This design was run with modified .lib files in place of the original ASAP7 PDK's. Gate delays, capacitances and power were changed (see the excerpt below), so these are not the results of the original ASAP7. The PDK's .lef, .gds and wire RC files are unchanged.

**config.mk**
```make
export PLATFORM = asap7
export DESIGN_NAME = ts4231_pulse_capture
export DESIGN_NICKNAME = d
export VERILOG_FILES = /design/src/rtl/ts4231_pulse_capture.sv
export SDC_FILE = /design/constraint.sdc
export NUM_CORES = 1
export LEC_CHECK = 0
export BUFFER_PORTS_ARGS = -buffer_cell BUFx2_ASAP7_75t_R
export CORE_MARGIN = 3
export CORE_UTILIZATION = 50
export CORNER = TC
export DETAILED_ROUTE_END_ITERATION = 12
export GPL_TIMING_DRIVEN = 0
export PLACE_DENSITY = 0.71
export SLEW_MARGIN = 20
export SYNTH_ARGS = -nofsm -noshare
export SYNTH_HDL_FRONTEND = slang
export SYNTH_SLANG_ARGS = --single-unit
export TC_NLDM_LIB_FILES = /design/modified/asap7sc7p5t_AO_RVT_TT_nldm_211120.lib /design/modified/asap7sc7p5t_INVBUF_RVT_TT_nldm_220122.lib /design/modified/asap7sc7p5t_OA_RVT_TT_nldm_211120.lib /design/modified/asap7sc7p5t_SIMPLE_RVT_TT_nldm_211120.lib /design/modified/asap7sc7p5t_SEQ_RVT_TT_nldm_220123.lib
```
**constraint.sdc**
```tcl
# times in ps, capacitances in fF
create_clock -name clk -period 413 [get_ports clk]
set_input_delay 0 -clock clk [delete_from_list [all_inputs] [get_ports clk]]
set_output_delay 0 -clock clk [all_outputs]
set_load 2 [all_outputs]
```
**src/rtl/ts4231_pulse_capture.sv**
```systemverilog
// TS4231 envelope pulse capture: timestamps and measures low pulses on E into a FIFO stream.
// Optional 3-sample deglitch filter on the synchronized E line: TS4231_PULSE_DEGLITCH_EN.
module ts4231_pulse_capture #(
    parameter int TS_WIDTH   = 24,
    parameter int MIN_WIDTH  = 10,
    parameter int FIFO_DEPTH = 4
) (
    input  logic                clk,
    input  logic                reset,
    input  logic                enable,
    input  logic                e_in,
    output logic                pulse_valid,
    input  logic                pulse_ready,
    output logic [TS_WIDTH-1:0] pulse_timestamp,
    output logic [15:0]         pulse_width,
    output logic                overflow
);

    localparam int AW = (FIFO_DEPTH > 1) ? $clog2(FIFO_DEPTH) : 1;
    localparam int CW = AW + 1;
    localparam int DW = TS_WIDTH + 16;

    typedef enum logic [1:0] {
        ARM,
        IDLE,
        MEASURE
    } state_t;

    logic                s1;
    logic                s2;
    logic                e_line;
    logic [TS_WIDTH-1:0] ts;

    always_ff @(posedge clk) begin
        if (reset) begin
            s1 <= 1'b1;
            s2 <= 1'b1;
            ts <= '0;
        end else begin
            s1 <= e_in;
            s2 <= s1;
            ts <= ts + TS_WIDTH'(1);
        end
    end

`ifdef TS4231_PULSE_DEGLITCH_EN
    logic h0;
    logic h1;
    logic e_hold;

    always_ff @(posedge clk) begin
        if (reset) begin
            h0     <= 1'b1;
            h1     <= 1'b1;
            e_hold <= 1'b1;
        end else begin
            h0     <= s2;
            h1     <= h0;
            e_hold <= e_line;
        end
    end

    // Level only follows s2 once three consecutive samples agree.
    always_comb begin
        e_line = e_hold;
        if ((s2 == h0) && (h0 == h1)) begin
            e_line = s2;
        end
    end
`else
    assign e_line = s2;
`endif

    state_t              state;
    state_t              state_n;
    logic [TS_WIDTH-1:0] ts_lat;
    logic [15:0]         width;
    logic [15:0]         width_n;
    logic                lat_ld;
    logic                push;

    always_ff @(posedge clk) begin
        if (reset) begin
            state  <= ARM;
            ts_lat <= '0;
            width  <= '0;
        end else begin
            state <= state_n;
            width <= width_n;
            if (lat_ld) begin
                ts_lat <= ts;
            end
        end
    end

    always_comb begin
        state_n = state;
        width_n = width;
        lat_ld  = 1'b0;
        push    = 1'b0;
        if (!enable) begin
            state_n = ARM;
        end else begin
            unique case (state)
                ARM: begin
                    if (e_line) begin
                        state_n = IDLE;
                    end
                end
                IDLE: begin
                    if (!e_line) begin
                        state_n = MEASURE;
                        lat_ld  = 1'b1;
                        width_n = 16'd1;
                    end
                end
                MEASURE: begin
                    if (e_line) begin
                        state_n = IDLE;
                        push    = (width >= 16'(MIN_WIDTH))
                               && (width != 16'hFFFF);
                    end else if (width != 16'hFFFF) begin
                        width_n = width + 16'd1;
                    end
                end
                default: state_n = ARM;
            endcase
        end
    end

    logic [DW-1:0] mem [FIFO_DEPTH];
    logic [DW-1:0] head;
    logic [DW-1:0] wr_data;
    logic [AW-1:0] wr_ptr;
    logic [AW-1:0] rd_ptr;
    logic [CW-1:0] count;
    logic          full;
    logic          pop;
    logic          wr_en;

    assign wr_data     = {ts_lat, width};
    assign full        = (count == CW'(FIFO_DEPTH));
    assign pulse_valid = (count != '0);
    assign pop         = pulse_valid && pulse_ready;
    assign wr_en       = push && (!full || pop);

    always_ff @(posedge clk) begin
        if (wr_en) begin
            mem[wr_ptr] <= wr_data;
        end
    end

    // head is a register copy of mem[rd_ptr] so outputs hold once drained.
    always_ff @(posedge clk) begin
        if (reset) begin
            wr_ptr   <= '0;
            rd_ptr   <= '0;
            count    <= '0;
            overflow <= 1'b0;
            head     <= '0;
        end else begin
            if (wr_en) begin
                wr_ptr <= wr_ptr + AW'(1);
            end
            if (pop) begin
                rd_ptr <= rd_ptr + AW'(1);
            end
            unique case ({wr_en, pop})
                2'b10:   count <= count + CW'(1);
                2'b01:   count <= count - CW'(1);
                default: count <= count;
            endcase
            if (push && full && !pop) begin
                overflow <= 1'b1;
            end
            if (pop && (count > CW'(1))) begin
                head <= mem[rd_ptr + AW'(1)];
            end else if (wr_en && ((count == '0)
                         || (pop && (count == CW'(1))))) begin
                head <= wr_data;
            end
        end
    end

    assign pulse_timestamp = head[DW-1:16];
    assign pulse_width     = head[15:0];

endmodule

```
**asap7_excerpts/config.mk**
```make
# Some lines of asap7/config.mk
# A value set with ?= is a default, which the design's own settings replace.
export DONT_USE_CELLS          = *x1p*_ASAP7* *xp*_ASAP7*
export DONT_USE_CELLS          += SDF* ICG*
export IO_PLACER_H             ?= M4
export IO_PLACER_V             ?= M5
export MIN_ROUTING_LAYER       ?= M2
export MIN_CLK_ROUTING_LAYER   ?= M4
export MAX_ROUTING_LAYER       ?= M7
```
**asap7_excerpts/tech.lef**
```lef
# Some lines of asap7/lef/asap7_tech_1x_201209.lef
LAYER M1
  TYPE ROUTING ;
  DIRECTION VERTICAL ;
  PITCH 0.036 ;
  WIDTH 0.018 ;
END M1
LAYER M2
  TYPE ROUTING ;
  DIRECTION HORIZONTAL ;
  WIDTH 0.018 ;
  PITCH 0.045 0.036 ;
END M2
LAYER M3
  TYPE ROUTING ;
  DIRECTION VERTICAL ;
  PITCH 0.036 ;
  WIDTH 0.018 ;
END M3
LAYER M4
  TYPE ROUTING ;
  DIRECTION HORIZONTAL ;
  PITCH 0.048 ;
  WIDTH 0.024 ;
END M4
LAYER M5
  TYPE ROUTING ;
  DIRECTION VERTICAL ;
  PITCH 0.048 ;
  WIDTH 0.024 ;
END M5
LAYER M6
  TYPE ROUTING ;
  DIRECTION HORIZONTAL ;
  PITCH 0.064 ;
  WIDTH 0.032 ;
END M6
LAYER M7
  TYPE ROUTING ;
  DIRECTION VERTICAL ;
  PITCH 0.064 ;
  WIDTH 0.032 ;
  TYPE ROUTING ;
  DIRECTION VERTICAL ;
END M7
# Some lines of asap7/lef/asap7sc7p5t_28_R_1x_220121a.lef
SITE asap7sc7p5t
  CLASS CORE ;
  SIZE 0.054 BY 0.270 ;
END asap7sc7p5t
```
**asap7_excerpts/setRC.tcl**
```tcl
# Some lines of asap7/setRC.tcl
# Resistance in kohm and capacitance in fF, per um of wire. Final timing uses extracted values instead.
set_layer_rc -layer M2 -resistance 4.62311E-02 -capacitance 1.84542E-01
set_layer_rc -layer M3 -resistance 3.63251E-02 -capacitance 1.53955E-01
set_layer_rc -layer M4 -resistance 2.03083E-02 -capacitance 1.89434E-01
set_layer_rc -layer M5 -resistance 1.93005E-02 -capacitance 1.71593E-01
set_layer_rc -layer M6 -resistance 1.18619E-02 -capacitance 1.76146E-01
set_layer_rc -layer M7 -resistance 1.25311E-02 -capacitance 1.47030E-01
set_wire_rc -signal -resistance 3.23151E-02 -capacitance 1.73323E-01
set_wire_rc -clock -resistance 5.13971E-02 -capacitance 1.44549E-01
```
**asap7_excerpts/modified/cells.lib**
```liberty
/* modified .lib: these are not the original PDK's values */
/* Excerpt of the modified library that the flow read. Cells: for some kinds of gate, the type with
   the most instances after synthesis of the first run. Some cells of the worst setup path after
   layout of the first run are included. Some of that path's arcs have their delay table, with only
   the index points near the path's slews and loads. Where several tables fit an arc's edges, the
   slowest sets its delay; tables that set no delay on this path are left out. The other tables are
   samples, cut to their first index points. All files have the units and conditions of the first.
   Other cells, attributes and tables are omitted. */
/* /design/modified/asap7sc7p5t_AO_RVT_TT_nldm_211120.lib (modified) */
library (asap7sc7p5t_AO_RVT_TT_nldm_211120) {
  delay_model : table_lookup;
  capacitive_load_unit (1,ff);
  leakage_power_unit : "1pW";
  time_unit : "1ps";
  voltage_unit : "1V";
  nom_voltage : 0.7;
  lu_table_template (delay_template_7x7_x1) {
    variable_1 : input_net_transition;
    variable_2 : total_output_net_capacitance;
  }
  cell (AOI21x1_ASAP7_75t_R) {
    area : 0.11664;
    leakage_power () {
      value : 192.978;
    }
    pin (Y) {
      direction : output;
      function : "(!A1 * !B) + (!A2 * !B)";
    }
    pin (A1) {
      direction : input;
      capacitance : 0.956767;
    }
    pin (A2) {
      direction : input;
      capacitance : 0.828429;
    }
    pin (B) {
      direction : input;
      capacitance : 0.975558;
    }
  }
  cell (AOI221x1_ASAP7_75t_R) {
    area : 0.20412;
    pin (Y) {
      direction : output;
      function : "(!A1 * !B1 * !C) + (!A1 * !B2 * !C) + (!A2 * !B1 * !C) + (!A2 * !B2 * !C)";
      timing () {
        related_pin : "B2";
        timing_sense : negative_unate;
        timing_type : combinational;
        when : "(A1 * !A2 * B1 * !C)";
        cell_fall (delay_template_7x7_x1) {
          index_1 ("20, 40");
          index_2 ("0.72, 1.44, 2.88");
          values ( \
            "15.9226, 20.1318, 28.2768", \
            "19.5477, 24.2679, 32.9741" \
          );
        }
      }
    }
    pin (A1) {
      direction : input;
      capacitance : 0.758758;
    }
    pin (A2) {
      direction : input;
      capacitance : 0.718497;
    }
    pin (B1) {
      direction : input;
      capacitance : 0.758486;
    }
    pin (B2) {
      direction : input;
      capacitance : 0.72335;
    }
    pin (C) {
      direction : input;
      capacitance : 0.747558;
    }
  }
}
/* /design/modified/asap7sc7p5t_INVBUF_RVT_TT_nldm_220122.lib (modified) */
library (asap7sc7p5t_INVBUF_RVT_TT_nldm_211120) {
  lu_table_template (delay_template_7x7_x1) {
    variable_1 : input_net_transition;
    variable_2 : total_output_net_capacitance;
  }
  cell (BUFx2_ASAP7_75t_R) {
    area : 0.0729;
    leakage_power () {
      value : 289.223;
    }
    pin (Y) {
      direction : output;
      function : "A";
    }
    pin (A) {
      direction : input;
      capacitance : 0.507565;
    }
  }
  cell (BUFx6f_ASAP7_75t_R) {
    area : 0.1458;
    pin (Y) {
      direction : output;
      function : "A";
      timing () {
        related_pin : "A";
        timing_sense : positive_unate;
        timing_type : combinational;
        cell_fall (delay_template_7x7_x1) {
          index_1 ("20, 40");
          index_2 ("5.76, 11.52, 23.04");
          values ( \
            "37.3315, 43.3223, 53.984", \
            "47.0677, 53.2666, 64.0158" \
          );
        }
      }
    }
    pin (A) {
      direction : input;
      capacitance : 1.14273;
    }
  }
  cell (INVx1_ASAP7_75t_R) {
    area : 0.04374;
    leakage_power () {
      value : 56.2747;
    }
    pin (Y) {
      direction : output;
      function : "!A";
      timing () {
        related_pin : "A";
        timing_sense : negative_unate;
        timing_type : combinational;
        cell_rise (delay_template_7x7_x1) {
          index_1 ("5, 10, 20");
          index_2 ("0.72, 1.44, 2.88");
          values ( \
            "6.42365, 9.15236, 14.4852", \
            "8.0904, 10.8028, 16.101", \
            "10.7817, 14.1998, 19.6831" \
          );
        }
      }
    }
    pin (A) {
      direction : input;
      capacitance : 0.657124;
    }
  }
}
/* /design/modified/asap7sc7p5t_OA_RVT_TT_nldm_211120.lib (modified) */
library (asap7sc7p5t_OA_RVT_TT_nldm_211120) {
  lu_table_template (delay_template_7x7_x1) {
    variable_1 : input_net_transition;
    variable_2 : total_output_net_capacitance;
  }
  power_lut_template (power_template_7x7_x1) {
    variable_1 : input_transition_time;
    variable_2 : total_output_net_capacitance;
  }
  cell (OA211x2_ASAP7_75t_R) {
    area : 0.11664;
    leakage_power () {
      value : 278.865;
    }
    pin (Y) {
      direction : output;
      function : "(A1 * B * C) + (A2 * B * C)";
      internal_power () {
        related_pin : "C";
        when : "(!A1 * A2 * B)";
        rise_power (power_template_7x7_x1) {
          index_1 ("5, 10");
          index_2 ("1.44, 2.88");
          values ( \
            "0.197047, 0.20352", \
            "0.194983, 0.201601" \
          );
        }
      }
    }
    pin (A1) {
      direction : input;
      capacitance : 0.512497;
    }
    pin (A2) {
      direction : input;
      capacitance : 0.542753;
    }
    pin (B) {
      direction : input;
      capacitance : 0.413503;
    }
    pin (C) {
      direction : input;
      capacitance : 0.424677;
    }
  }
  cell (OA21x2_ASAP7_75t_R) {
    area : 0.10206;
    pin (Y) {
      direction : output;
      function : "(A1 * B) + (A2 * B)";
      timing () {
        related_pin : "B";
        timing_sense : positive_unate;
        timing_type : combinational;
        when : "(A1 * !A2)";
        cell_rise (delay_template_7x7_x1) {
          index_1 ("20, 40");
          index_2 ("1.44, 2.88, 5.76");
          values ( \
            "30.0266, 34.394, 41.9878", \
            "34.8613, 39.2818, 46.9422" \
          );
        }
      }
    }
    pin (A1) {
      direction : input;
      capacitance : 0.582418;
    }
    pin (A2) {
      direction : input;
      capacitance : 0.614136;
    }
    pin (B) {
      direction : input;
      capacitance : 0.601287;
    }
  }
}
/* /design/modified/asap7sc7p5t_SIMPLE_RVT_TT_nldm_211120.lib (modified) */
library (asap7sc7p5t_SIMPLE_RVT_TT_nldm_211120) {
  lu_table_template (delay_template_7x7_x1) {
    variable_1 : input_net_transition;
    variable_2 : total_output_net_capacitance;
  }
  power_lut_template (power_template_7x7_x1) {
    variable_1 : input_transition_time;
    variable_2 : total_output_net_capacitance;
  }
  cell (AND2x2_ASAP7_75t_R) {
    area : 0.08748;
    leakage_power () {
      value : 166.262;
    }
    pin (Y) {
      direction : output;
      function : "(A * B)";
    }
    pin (A) {
      direction : input;
      capacitance : 0.575158;
    }
    pin (B) {
      direction : input;
      capacitance : 0.626323;
    }
  }
  cell (AND4x2_ASAP7_75t_R) {
    area : 0.11664;
    pin (Y) {
      direction : output;
      function : "(A * B * C * D)";
      timing () {
        related_pin : "D";
        timing_sense : positive_unate;
        timing_type : combinational;
        cell_fall (delay_template_7x7_x1) {
          index_1 ("10, 20, 40");
          index_2 ("2.88, 5.76, 11.52");
          values ( \
            "30.8652, 37.7908, 50.6433", \
            "35.8476, 42.7571, 55.6074", \
            "44.7209, 51.8175, 64.5436" \
          );
        }
      }
    }
    pin (A) {
      direction : input;
      capacitance : 0.706981;
    }
    pin (B) {
      direction : input;
      capacitance : 0.655874;
    }
    pin (C) {
      direction : input;
      capacitance : 0.652933;
    }
    pin (D) {
      direction : input;
      capacitance : 0.673321;
    }
  }
  cell (NAND2x1_ASAP7_75t_R) {
    area : 0.08748;
    leakage_power () {
      value : 116.781;
    }
    pin (Y) {
      direction : output;
      function : "(!A) + (!B)";
      timing () {
        related_pin : "B";
        timing_sense : negative_unate;
        timing_type : combinational;
        cell_rise (delay_template_7x7_x1) {
          index_1 ("10, 20");
          index_2 ("0.72, 1.44");
          values ( \
            "13.4138, 17.3826", \
            "17.5671, 22.1495" \
          );
        }
      }
      internal_power () {
        related_pin : "B";
        rise_power (power_template_7x7_x1) {
          index_1 ("5, 10");
          index_2 ("0.72, 1.44");
          values ( \
            "0.312171, 0.324589", \
            "0.29989, 0.309619" \
          );
        }
      }
    }
    pin (A) {
      direction : input;
      capacitance : 0.930772;
    }
    pin (B) {
      direction : input;
      capacitance : 0.930911;
    }
  }
  cell (NOR2x1_ASAP7_75t_R) {
    area : 0.08748;
    leakage_power () {
      value : 105.861;
    }
    pin (Y) {
      direction : output;
      function : "(!A * !B)";
      timing () {
        related_pin : "A";
        timing_sense : negative_unate;
        timing_type : combinational;
        cell_rise (delay_template_7x7_x1) {
          index_1 ("5, 10, 20");
          index_2 ("0.72, 1.44, 2.88");
          values ( \
            "9.78094, 12.7377, 18.5626", \
            "11.3655, 14.3456, 20.2008", \
            "13.8814, 17.1975, 23.0841" \
          );
        }
      }
    }
    pin (A) {
      direction : input;
      capacitance : 0.981333;
    }
    pin (B) {
      direction : input;
      capacitance : 0.996836;
    }
  }
  cell (OR3x1_ASAP7_75t_R) {
    area : 0.08748;
    leakage_power () {
      value : 204.488;
    }
    pin (Y) {
      direction : output;
      function : "(A) + (B) + (C)";
      timing () {
        related_pin : "A";
        timing_sense : positive_unate;
        timing_type : combinational;
        cell_rise (delay_template_7x7_x1) {
          index_1 ("5, 10");
          index_2 ("0.72, 1.44, 2.88");
          values ( \
            "13.1717, 16.2013, 21.9589", \
            "14.8306, 17.8546, 23.6212" \
          );
        }
      }
    }
    pin (A) {
      direction : input;
      capacitance : 0.632915;
    }
    pin (B) {
      direction : input;
      capacitance : 0.591776;
    }
    pin (C) {
      direction : input;
      capacitance : 0.592082;
    }
  }
  cell (XOR2x2_ASAP7_75t_R) {
    area : 0.16038;
    leakage_power () {
      value : 339.799;
    }
    pin (Y) {
      direction : output;
      function : "(A * !B) + (!A * B)";
      timing () {
        related_pin : "A";
        timing_sense : positive_unate;
        timing_type : combinational;
        when : "!B";
        cell_rise (delay_template_7x7_x1) {
          index_1 ("5, 10");
          index_2 ("1.44, 2.88, 5.76");
          values ( \
            "26.4289, 30.9112, 38.593", \
            "27.813, 32.2921, 39.9738" \
          );
        }
      }
    }
    pin (A) {
      direction : input;
      capacitance : 0.920837;
    }
    pin (B) {
      direction : input;
      capacitance : 0.972031;
    }
  }
}
/* /design/modified/asap7sc7p5t_SEQ_RVT_TT_nldm_220123.lib (modified) */
library (asap7sc7p5t_SEQ_RVT_TT_nldm_220123) {
  lu_table_template (delay_template_7x7) {
    variable_1 : input_net_transition;
    variable_2 : total_output_net_capacitance;
  }
  power_lut_template (passive_power_template_7x1) {
    variable_1 : input_transition_time;
  }
  cell (DFFHQNx1_ASAP7_75t_R) {
    area : 0.2916;
    leakage_power () {
      value : 342.308;
    }
    pin (QN) {
      direction : output;
      function : "IQN";
      timing () {
        related_pin : "CLK";
        timing_sense : non_unate;
        timing_type : rising_edge;
        cell_rise (delay_template_7x7) {
          index_1 ("10, 20, 40");
          index_2 ("2.88, 5.76");
          values ( \
            "50.9851, 62.0289", \
            "53.6899, 64.7346", \
            "58.1791, 69.2203" \
          );
        }
      }
    }
    pin (CLK) {
      direction : input;
      capacitance : 0.403526;
      internal_power () {
        when : "(!D * !QN)";
        fall_power (passive_power_template_7x1) {
          index_1 ("5, 10");
          values ( \
            "0.568099, 0.564701" \
          );
        }
      }
    }
    pin (D) {
      direction : input;
      capacitance : 0.474999;
    }
    ff (IQN,IQNN) {
      clocked_on : "CLK";
      next_state : "!D";
    }
  }
}
```
The following results are with the modified .lib, not the original.
=== Use of the excerpt's cells after synthesis of the first run ===
{| class="wikitable"
|+ Instances and area
! cell !! number !! total area (sq um)
|-
| DFFHQNx1 || 276 || 80.482
|-
| NAND2x1 || 213 || 18.633
|-
| INVx1 || 143 || 6.255
|-
| AND2x2 || 124 || 10.848
|-
| OA211x2 || 98 || 11.431
|-
| BUFx2 || 98 || 7.144
|-
| AOI21x1 || 94 || 10.964
|-
| OA21x2 || 82 || 8.369
|-
| OR3x1 || 47 || 4.112
|-
| NOR2x1 || 40 || 3.499
|-
| BUFx6f || 9 || 1.312
|-
| XOR2x2 || 8 || 1.283
|-
| AOI221x1 || 1 || 0.204
|-
| AND4x2 || 1 || 0.117
|-
| other types (18) || 189 || 19.887
|-
| all cells || 1,423 || 184.539
|}

=== Cell delays on the worst setup path of the routed design of the first run ===
Extracted parasitics: loads include the wires, and delays are computed at the effective capacitance, not at the whole load.

* Kind: reg-to-reg
* Clock arrival at the launching flip-flop: 179.3 ps

{| class="wikitable"
|+ Arcs
! cell !! timing arc !! transitions !! input wire delay (ps) !! input transition (ps) !! fanout !! output load (fF) !! cell delay (ps)
|-
| DFFHQNx1 || CLK -> QN || rise -> rise || 0.0 || 27.0 || 4 || 3.21 || 56.4
|-
| AND4x1 || B -> Y || rise -> rise || 0.4 || 33.7 || 1 || 1.33 || 50.2
|-
| AND5x2 || A -> Y || rise -> rise || 0.2 || 26.9 || 3 || 2.10 || 50.4
|-
| AOI221x1 || B2 -> Y || rise -> fall || 0.1 || 26.2 || 1 || 1.40 || 21.1
|-
| BUFx6f || A -> Y || fall -> fall || 0.2 || 33.3 || 8 || 6.50 || 44.3
|-
| AND4x2 || D -> Y || fall -> fall || 0.7 || 20.9 || 2 || 3.18 || 36.7
|-
| BUFx6f || A -> Y || fall -> fall || 0.6 || 21.6 || 5 || 12.15 || 43.4
|-
| BUFx12f || A -> Y || fall -> fall || 3.5 || 33.2 || 5 || 9.44 || 42.7
|-
| NAND2x1 || B -> Y || fall -> rise || 1.2 || 19.5 || 1 || 0.68 || 17.1
|-
| OA21x2 || B -> Y || rise -> rise || 0.1 || 30.4 || 1 || 0.60 || 29.9
|}

* Arrival time: 578.4 ps
* Data required time: 571.1 ps
* Slack: -7.4 ps

The following results are with the modified .lib, not the original.
==> results of run 1 <==
power by group:
part / switching, W / total (W) / internal (W) / leakage [nW]
clock network: 0.000254 / 0.000771 / 0.000518 / 21.9
logic: 0.0000160 / 0.0000330 / 0.0000167 / 261
registers: 0.00000437 / 0.000785 / 0.000781 / 90.1
total: 0.000274 / 0.00159 / 0.00132 / 373
registers in the layout, indices dropped and copies added (netlist names):
| name | flops |
|---|---|
| rd_ptr | 2 |
| wr_ptr | 2 |
| count | 3 |
| head | 40 |
| ts | 24 |
| overflow | 1 |
| e_line | 1 |
| width | 16 |
| ts_lat | 24 |
| state | 2 |
| s1 | 1 |
| mem | 160 |
cell usage in the layout, fill, tap and decap left out, types with 13 or more instances in the layout:
| cell | instances |
|---|---|
| AOI21x1_ASAP7_75t_R | 94 |
| OR4x1_ASAP7_75t_R | 13 |
| OAI21x1_ASAP7_75t_R | 13 |
| NAND2x1_ASAP7_75t_R | 203 |
| AO21x1_ASAP7_75t_R | 37 |
| BUFx3_ASAP7_75t_R | 34 |
| OA211x2_ASAP7_75t_R | 98 |
| OA21x2_ASAP7_75t_R | 82 |
| BUFx8_ASAP7_75t_R | 38 |
| BUFx6f_ASAP7_75t_R | 19 |
| OR2x2_ASAP7_75t_R | 13 |
| INVx1_ASAP7_75t_R | 143 |
| BUFx2_ASAP7_75t_R | 139 |
| OR3x1_ASAP7_75t_R | 47 |
| DFFHQNx1_ASAP7_75t_R | 264 |
| AND4x1_ASAP7_75t_R | 32 |
| AND3x1_ASAP7_75t_R | 28 |
| AND2x2_ASAP7_75t_R | 115 |
| NOR2x1_ASAP7_75t_R | 40 |
worst max-delay path, cell delays in order, from the launching register on:
cell and delay, ps:
DFFHQNx1_ASAP7_75t_R 56, AND4x1_ASAP7_75t_R 50, AND5x2_ASAP7_75t_R 50, AOI221x1_ASAP7_75t_R 21, BUFx6f_ASAP7_75t_R 44, AND4x2_ASAP7_75t_R 37, BUFx6f_ASAP7_75t_R 43, BUFx12f_ASAP7_75t_R 43
NAND2x1_ASAP7_75t_R 17, OA21x2_ASAP7_75t_R 30
path summary, 6_finish.rpt:
kind / slack [ps] / cells past startpoint / endpoint / from
hold reg to reg: 36 / 1 / e_line$_SDFF_PP1_ / s1$_SDFF_PP1_
setup / recovery: -7 / 9 / mem[0][24]$_DFFE_PP_ / width[6]$_SDFFE_PP0P_
setup reg to reg: -7 / 9 / mem[0][24]$_DFFE_PP_ / width[6]$_SDFFE_PP0P_
hold / removal: 17 / 8 / head[4]$_SDFFE_PP0P_ / reset
kinds of logic (layout without fill, tap and decap cells):
logic type,count (synthesis),count (layout),share of synthesized area
AO/OA/AOI/OAI,353,353,0.215
XOR/XNOR,14,14,0.0122
buffers and inverters,261,400,0.0851
flip-flops,276,276,0.436
AND/OR/NAND/NOR,519,519,0.252
per-stage QoR:
stage / setup WS (ps) / cell area [um^2] / util / hold WS (ps) / TNS (ps)
after global placement: -41.2 / 192 / 0.531 / 39.2 / -4199
after global routing: -15.5 / 207 / 0.571 / 9.89 / -459
final: -7.38 / 207 / 0.571 / 17.5 / -76.5
after detailed placement: -39.5 / 192 / 0.531 / 39.2 / -4316
after floorplan: 1.55 / 185 / - / 11.2 / 0
after CTS: -16.4 / 205 / 0.565 / 10.9 / -561
routing by layer:
metal,share of wire,wire [um]
M7,0,0
M6,0,0
M5,0.019,75
M4,0.096,384
M3,0.47,1860
M2,0.42,1670
layout make-up:
type,count,area [um^2]
Sequential cell,276,80.7
Multi-Input combinational cell,886,89.7
Buffer,101,9.71
Clock buffer,51,7.68
Clock inverter,6,0.394
Inverter,143,6.25
Fill cell,1886,156
Tap cell,140,4.08
Timing Repair Buffer,99,8.25
timing repair:
action	CTS	global route
cloned	4	2
gates resized for setup	73	34
setup buffers	9	16
hold buffers	23	0
pin swaps	2	14
endpoints found under the setup margin	200	190
hold endpoints to repair	106	0
==> results.json, run 1 <==
{
  "top_usage_layer": "M2",
  "slew-limit-headroom": 0.658,
  "seq_area_frac_synth": 0.436,
  "post_synth_most_frequent_cells": "276 x DFFHQNx1_ASAP7_75t_R, 213 x NAND2x1_ASAP7_75t_R, 143 x INVx1_ASAP7_75t_R, 124 x AND2x2_ASAP7_75t_R",
  "via_count_of_the_first_global_routing_pass": 11400,
  "fmaxAchievable_mhz": 2380,
  "detail-route-antenna-nets": 0,
  "run_status": "finished, violations left",
  "drive_above_1_share": 0.395,
  "clk_pin_slew_ps": 27,
  "core_box_area_um2": 362,
  "ys_ff_latch": 276,
  "drt-pass1-iter-count": 4,
  "layout.nets": 1543,
  "vias": 12600,
  "number_of_remaining_drc_errors": 0,
  "post-synth-top-count-cell": "DFFHQNx1_ASAP7_75t_R",
  "rows": 70,
  "global_route_wire_length_before_repair_um": 6100,
  "antenna_cells_inserted": 0,
  "synth_largest_type_area_fraction": 0.436,
  "clock_sink_count": 276,
  "dp.final_hpwl_um": 2820,
  "initial_utilization": 0.509,
  "worst-endpoint-arrival_ps": 578,
  "post_synthesis_mean_instance_area_um2": 0.130,
  "tightestPinTransition_ps": 109,
  "route.detailed.wl_per_inst_um": 2.34,
  "power_per_cell_area_nw_per_um2": 7690,
  "synthesis.instances": 1423,
  "ys_top_cells_by_area": "DFFHQNx1_ASAP7_75t_R 44%, NAND2x1_ASAP7_75t_R 10%, OA211x2_ASAP7_75t_R 6.2%",
  "synth-warning-count": 1,
  "globalplace.congestion": 0.550,
  "die_area_um2": 636,
  "grt_use_m2": 0.177,
  "wirelength_um": 3980,
  "h-tree-depth": 1,
  "vdd.ir_drop.worst_v": 0.00285,
  "layout_setup_ws_ps": -7.38,
  "finalHoldViolations": 0,
  "route.detailed.vias_per_inst": 7.40,
  "grt_setup_unrepaired": "yes",
  "width_of_the_die_um": 25.2,
  "report.final.slew_viol_count": 0,
  "cap_viol_max_count": 0,
  "timing.final.setup_violations": 18,
  "final-instance-count-excl-fill": 1702,
  "first_iteration_detailed_routing_drc_count": 271,
  "dieHeight_um": 25.2,
  "worst_setup_path_start_kind": "flip-flop",
  "ys_async_sr_fraction": 0,
  "global_route.usage.m3": 0.144,
  "part_of_the_cycle_the_worst_path_needs": 1.02,
  "clock_tree.buffer_depth": 3,
  "place_inst": 1608,
  "synth_nets": 1428,
  "cts_root_buffer": "BUFx4_ASAP7_75t_R",
  "timing.critical_path.required_ps": 571,
  "worst-setup-path-type": "reg -> reg",
  "synthToLayoutAreaGrowth_pct": 12.0,
  "grt_max_degree": 16,
  "post_synth_instance_area_um2": 185,
  "synth_top_cell_by_area": "DFFHQNx1_ASAP7_75t_R",
  "grtUsageTotal": 0.0727,
  "finalClockSkew_ps": 16.5,
  "globalRoute.totalOverflow": 0,
  "hold_path_class": "in -> reg",
  "io_buffers": 45,
  "crit_fanout": 8,
  "pin_count": 47,
  "gr-usage-m4": 0.0173,
  "cts_buffers": 31,
  "leakage_nw": 373,
  "clk-insertion-delay-late_ps": 180,
  "critical_path.endpoint_type": "flip-flop",
  "totalPowerFinal_w": 0.00159,
  "cts_tree": "built",
  "ys.flop_type": "DFFHQNx1_ASAP7_75t_R",
  "violations": "negative setup slack",
  "post_synth_num_cell_types": 32,
  "timing.final.crit_period_ps": 420
}
Power figures use the tool's default switching activity.
==> run 2: changes to the inputs <==
--- a/config.mk
+++ b/config.mk
@@ -9,6 +9,7 @@
 export CORE_MARGIN = 3
 export CORE_UTILIZATION = 50
 export CORNER = TC
+export CTS_BUF_LIST = BUFx4_ASAP7_75t_R
 export DETAILED_ROUTE_END_ITERATION = 12
 export GPL_TIMING_DRIVEN = 0
 export PLACE_DENSITY = 0.71
The following results are with the modified .lib, not the original.
==> results.json, run 2 (synthesis results as in run 1) <==
{
  "hold_ws_ps": 16.3,
  "part_of_the_cycle_the_worst_path_needs": 0.999,
  "timing.hold.worst.start": "reset",
  "globalplace.congestion": 0.550,
  "dp.final_hpwl_um": 2820,
  "drt-pass1-iter-count": 4,
  "route.detailed.vias_per_inst": 7.33,
  "die_area_um2": 636,
  "largest_register_ffs": 160,
  "cp_cell_sequence": "AND4x1 -> AND5x2 -> AOI221x1 -> BUFx6f -> AND4x2 -> BUFx6f -> BUFx12f -> NAND2x1 -> OA21x2",
  "worst_setup_path_start_kind": "flip-flop",
  "leakage_nw": 364,
  "dieHeight_um": 25.2,
  "cts_tree": "built",
  "place_ws_ps": -39.5,
  "cts_buffers": 47,
  "grt_setup_unrepaired": "yes",
  "io_buffers": 45,
  "timing.final.crit_period_ps": 413,
  "report.final.slew_viol_count": 0,
  "finalClockSkew_ps": 12.7,
  "worst-setup-path-type": "reg -> reg",
  "via_count_of_the_first_global_routing_pass": 11500,
  "design_area_um2": 205,
  "r2r-end": "mem[0][22]$_DFFE_PP_",
  "initial_utilization": 0.509,
  "globalRoute.totalOverflow": 0,
  "worst-endpoint-arrival_ps": 559,
  "wirelength_um": 4040,
  "crit_fanout": 8,
  "path_buf_inv": 3,
  "vdd.ir_drop.worst_v": 0.00222,
  "clk-insertion-delay-late_ps": 166,
  "final_core_util": 0.566,
  "width_of_the_die_um": 25.2,
  "slew-limit-headroom": 0.632,
  "max_stage_delay_ps": 56,
  "first_iteration_detailed_routing_drc_count": 273,
  "holdPathStages": 7,
  "cts_root_buffer": "BUFx4_ASAP7_75t_R",
  "fmaxAchievable_mhz": 2420,
  "synthToLayoutAreaGrowth_pct": 11.2,
  "route.detailed.wl_per_inst_um": 2.33,
  "reg2reg_depth": 9,
  "timing.critical_path.required_ps": 560,
  "rrSetupSlack_ps": 0.5,
  "largest-register": "mem",
  "global_route_wire_length_before_repair_um": 6170,
  "seqCellArea_um2": 80.7,
  "critical_path.endpoint_type": "flip-flop",
  "final-instance-count-excl-fill": 1731,
  "fillerInstances": 1918,
  "tightestPinTransition_ps": 118,
  "pin_count": 47,
  "cap_viol_max_count": 0,
  "timing.final.setup_violations": 0,
  "place_inst": 1608,
  "run_status": "completed",
  "grt_max_degree": 13,
  "grtUsageTotal": 0.0739,
  "cp_slowest_cell": "DFFHQNx1_ASAP7_75t_R",
  "detail-route-antenna-nets": 0,
  "drive_above_1_share": 0.388,
  "finalHoldViolations": 0,
  "worstHoldEndpoint": "head[2]$_SDFFE_PP0P_",
  "layout_setup_ws_ps": 0.486,
  "clk_pin_slew_ps": 28,
  "total_area_of_multi_input_combinational_cells_um2": 89.3,
  "h-tree-depth": 2,
  "core_box_area_um2": 362,
  "top_regs": "mem: 160 flops, head: 40 flops",
  "rr_startpoint": "width[6]$_SDFFE_PP0P_",
  "layout.cells.most_common_list": "264 x DFFHQNx1_ASAP7_75t_R, 208 x NAND2x1_ASAP7_75t_R, 165 x INVx1_ASAP7_75t_R",
  "antenna_cells_inserted": 0,
  "final_common_cell": "DFFHQNx1_ASAP7_75t_R",
  "clock_tree.buffer_depth": 3,
  "power_per_cell_area_nw_per_um2": 7170,
  "number_of_remaining_drc_errors": 0,
  "cpLargestDelayFamily": "simple AND/OR/NAND/NOR gates",
  "detailed_place.area_um2": 192,
  "clock_sink_count": 276,
  "rows": 70,
  "layout.nets": 1559,
  "vias": 12700,
  "critPathMostFrequentCell": "BUFx6f_ASAP7_75t_R",
  "hold_path_class": "in -> reg"
}
## run 2: cell types whose count changed in the layout (fill, tap and decap cells not counted), sizes merged
cell / before / now
INV: 149 / 169
BUF: 251 / 260
## run 2: report_power, final
| part | switching, W | internal [W] |
|---|---|---|
| clock network | 0.000264 | 0.000390 |
| logic | 0.0000161 | 0.0000163 |
| registers | 0.00000426 | 0.000781 |
| total | 0.000284 | 0.00119 |
## run 2: layout make-up
type                            instances  area share
Clock inverter                         26     0.00583
Inverter                              143      0.0305
Clock buffer                           60      0.0299
Timing Repair Buffer                   98      0.0401
Buffer                                102      0.0453
Tap cell                              140      0.0199
Multi-Input combinational cell        886       0.435
Sequential cell                       276       0.393
## run 2: worst max path at each step
stage | from | end | cells past startpoint
floorplan | width[1]$_SDFFE_PP0P_ | mem[0][14]$_DFFE_PP_ | 10
global placement | width[1]$_SDFFE_PP0P_ | head[37]$_SDFFE_PP0P_ | 9
detailed placement | width[1]$_SDFFE_PP0P_ | head[37]$_SDFFE_PP0P_ | 9
CTS | width[4]$_SDFFE_PP0P_ | mem[0][27]$_DFFE_PP_ | 10
global route | width[6]$_SDFFE_PP0P_ | mem[0][27]$_DFFE_PP_ | 9
finish | width[6]$_SDFFE_PP0P_ | mem[0][22]$_DFFE_PP_ | 9
## run 2: routing by layer
| metal | wire [um] | GRT usage | vias up | share of wire |
|---|---|---|---|---|
| M1 | - | - | 4986 | - |
| M2 | 1690 | 0.179 | 6910 | 0.42 |
| M3 | 1880 | 0.145 | 702 | 0.46 |
| M4 | 398 | 0.0205 | 82 | 0.099 |
| M5 | 70 | 0.0121 | 0 | 0.017 |
| M6 | 0 | 0 | 0 | 0 |
| M7 | 0 | 0 | - | 0 |
## run 2: what timing repair did
item / in CTS / in global routing
setup endpoints to repair: 200 / 196
pin swaps: 24 / 2
resized for setup: 66 / 14
setup buffers: 11 / 16
hold endpoints to repair: 89 / 1
gates cloned: 6 / 0
hold buffers: 19 / 1
## run 2: worst reg2reg max path, stage by stage, from the launching register on
cell and delay [ps]:
DFFHQNx1_ASAP7_75t_R 56, AND4x1_ASAP7_75t_R 50, AND5x2_ASAP7_75t_R 50, AOI221x1_ASAP7_75t_R 22, BUFx6f_ASAP7_75t_R 45, AND4x2_ASAP7_75t_R 38
BUFx6f_ASAP7_75t_R 44, BUFx12f_ASAP7_75t_R 43, NAND2x1_ASAP7_75t_R 17, OA21x2_ASAP7_75t_R 30
## run 2: per-stage QoR
stage | setup TNS, ps | total power [W]
6_report | 0 | 0.00147
5_1_grt | -223 | 0.00151
3_3_place_gp | -4199 | 0.000847
3_5_place_dp | -4316 | 0.000847
4_1_cts | -338 | 0.00147
2_1_floorplan | 0 | 0.000842
==> run 3: changes to the inputs <==
--- a/config.mk
+++ b/config.mk
@@ -12,7 +12,8 @@
 export CTS_BUF_LIST = BUFx4_ASAP7_75t_R
 export DETAILED_ROUTE_END_ITERATION = 12
 export GPL_TIMING_DRIVEN = 0
-export PLACE_DENSITY = 0.71
+export PLACE_DENSITY = 0.69
+export SETUP_SLACK_MARGIN = 40.0
 export SLEW_MARGIN = 20
 export SYNTH_ARGS = -nofsm -noshare
 export SYNTH_HDL_FRONTEND = slang
==> constraint.sdc (replaced) <==
# times in ps, capacitances in fF
create_clock -name clk -period 495 [get_ports clk]
set_input_delay 24.75 -clock clk [delete_from_list [all_inputs] [get_ports clk]]
set_output_delay 24.75 -clock clk [all_outputs]
set_load 2 [all_outputs]
The following results are with the modified .lib, not the original.
==> results.json, run 3 (synthesis results as in run 1) <==
{
  "detail-route-antenna-nets": 0,
  "die_area_um2": 636,
  "number_of_remaining_drc_errors": 0,
  "via_count_of_the_first_global_routing_pass": 11200,
  "tightestPinTransition_ps": 114,
  "final_common_cell": "DFFHQNx1_ASAP7_75t_R",
  "antenna_cells_inserted": 0,
  "cap_viol_max_count": 0,
  "power_per_cell_area_nw_per_um2": 6170,
  "grt_max_degree": 13,
  "width_of_the_die_um": 25.2,
  "largest_register_ffs": 160,
  "crit_fanout": 8,
  "detailed_place.area_um2": 192,
  "finalHoldViolations": 0,
  "synthToLayoutAreaGrowth_pct": 9.32,
  "globalplace.congestion": 0.551,
  "fin_tns_setup_ps": 0,
  "critical_path.endpoint_type": "flip-flop",
  "layout.nets": 1545,
  "global_route_wire_length_before_repair_um": 6180,
  "dp.final_hpwl_um": 2850,
  "clk-insertion-delay-late_ps": 171,
  "rrSetupSlack_ps": 47,
  "timing.final.crit_period_ps": 448,
  "globalRoute.totalOverflow": 0,
  "wirelength_um": 4040,
  "fmaxAchievable_mhz": 2230,
  "design_area_um2": 202,
  "run_status": "completed",
  "route.detailed.wl_per_inst_um": 2.37,
  "cts_tree": "built",
  "clock_sink_count": 276,
  "p_comb_frac": 0.021,
  "fillerInstances": 1929,
  "io_buffers": 45,
  "drive_above_1_share": 0.376,
  "total_switching_power_w": 0.000225,
  "total_area_of_multi_input_combinational_cells_um2": 88.4,
  "p_clk_frac": 0.452,
  "dieHeight_um": 25.2,
  "final_core_util": 0.557,
  "power.internal_w": 0.00102,
  "clock_tree.buffer_depth": 3,
  "worst_setup_path_start_kind": "flip-flop",
  "cts_root_buffer": "BUFx4_ASAP7_75t_R",
  "clk_pin_slew_ps": 27,
  "worst-endpoint-arrival_ps": 604,
  "drt-pass1-iter-count": 4,
  "seqCellArea_um2": 80.5,
  "leakage_nw": 349,
  "largest-register": "mem",
  "layout.cells.most_common_list": "276 x DFFHQNx1_ASAP7_75t_R, 213 x NAND2x1_ASAP7_75t_R, 148 x INVx1_ASAP7_75t_R",
  "timing.critical_path.required_ps": 651,
  "hold_path_class": "in -> reg",
  "grt_setup_unrepaired": "yes",
  "pin_count": 47,
  "finalClockSkew_ps": 16.0,
  "worst-setup-path-type": "reg -> reg",
  "seq_power_share": 0.526,
  "grtUsageTotal": 0.0747,
  "route.detailed.vias_per_inst": 7.37,
  "initial_utilization": 0.509,
  "rows": 70,
  "timing.final.setup_violations": 0,
  "report.final.slew_viol_count": 0,
  "h-tree-depth": 2,
  "vias": 12600,
  "slew-limit-headroom": 0.642,
  "switching_share": 0.181,
  "cts_buffers": 47,
  "vdd.ir_drop.worst_v": 0.00167,
  "top_regs": "mem: 160 flops, head: 40 flops",
  "first_iteration_detailed_routing_drc_count": 212,
  "core_box_area_um2": 362,
  "part_of_the_cycle_the_worst_path_needs": 0.905
}
[run 3: cell count changes in the layout (fill, tap and decap cells not counted), sizes merged]
| cell | change |
|---|---|
| BUF | -7 |
| INV | -19 |
[run 3: power by group through the flow]
stage | logic (W) | clock network [W] | registers, W
after floorplan | 0.0000199 | 0 | 0.000683
after global routing | 0.0000279 | 0.000593 | 0.000655
after CTS | 0.0000266 | 0.000568 | 0.000655
final | 0.0000267 | 0.000563 | 0.000655
after detailed placement | 0.0000241 | 0 | 0.000683
after global placement | 0.0000240 | 0 | 0.000683
[run 3: area by class of cell]
class                   instances  share of cell area
flip-flops and latches        276               0.399
well taps                     140              0.0202
plain buffers                 118              0.0512
clock buffers                  67              0.0339
repair buffers                 68              0.0251
inverters                     143              0.0310
clock inverters                 7             0.00166
multi-input cells             886               0.438
[run 3: per-stage QoR]
stage	instances	total power, W	hold slack [ps]	worst slack [ps]
detailed placement	1608	0.000707	42.2	29.3
global placement	1608	0.000707	41.9	32.6
floorplan	1423	0.000703	36.0	73.4
finish	1705	0.00124	13.9	47.1
global route	1705	0.00128	6.14	35.1
CTS	1699	0.00125	3.76	42.4
[run 3: final timing paths]
kind                         startpoint                    end  cells after the start
setup / recovery  width[9]$_SDFFE_PP0P_    mem[0][0]$_DFFE_PP_                     10
hold reg to reg           s1$_SDFF_PP1_      e_line$_SDFF_PP1_                      1
setup reg to reg  width[9]$_SDFFE_PP0P_    mem[0][0]$_DFFE_PP_                     10
hold / removal                    reset  head[39]$_SDFFE_PP0P_                      6
[run 3: what timing repair did]
item                                   4_1_cts  5_1_grt
hold buffers                                15        1
endpoints found under the hold margin       59        1
setup buffers                                2        5
cloned                                       0        0
gates resized for setup                      7       21
pin swaps                                    0        0
setup endpoints to repair                   56      139
[run 3: routing by layer]
| metal | wire length (um) | part of all wire | GRT usage |
|---|---|---|---|
| M4 | 406 | 0.10 | 0.0224 |
| M5 | 78 | 0.019 | 0.0131 |
| M3 | 1860 | 0.46 | 0.144 |
| M7 | 0 | 0 | 0 |
| M2 | 1700 | 0.42 | 0.182 |
| M6 | 0 | 0 | 0 |
[run 3: critical path: stages (launching register included)]
cell and delay (ps):
DFFHQNx1_ASAP7_75t_R 46, BUFx4f_ASAP7_75t_R 38, AND4x1_ASAP7_75t_R 47, AND5x2_ASAP7_75t_R 61, AOI221x1_ASAP7_75t_R 25, BUFx6f_ASAP7_75t_R 45
AND4x1_ASAP7_75t_R 33, BUFx6f_ASAP7_75t_R 42, BUFx3_ASAP7_75t_R 47, NAND2x1_ASAP7_75t_R 20, OA21x2_ASAP7_75t_R 31
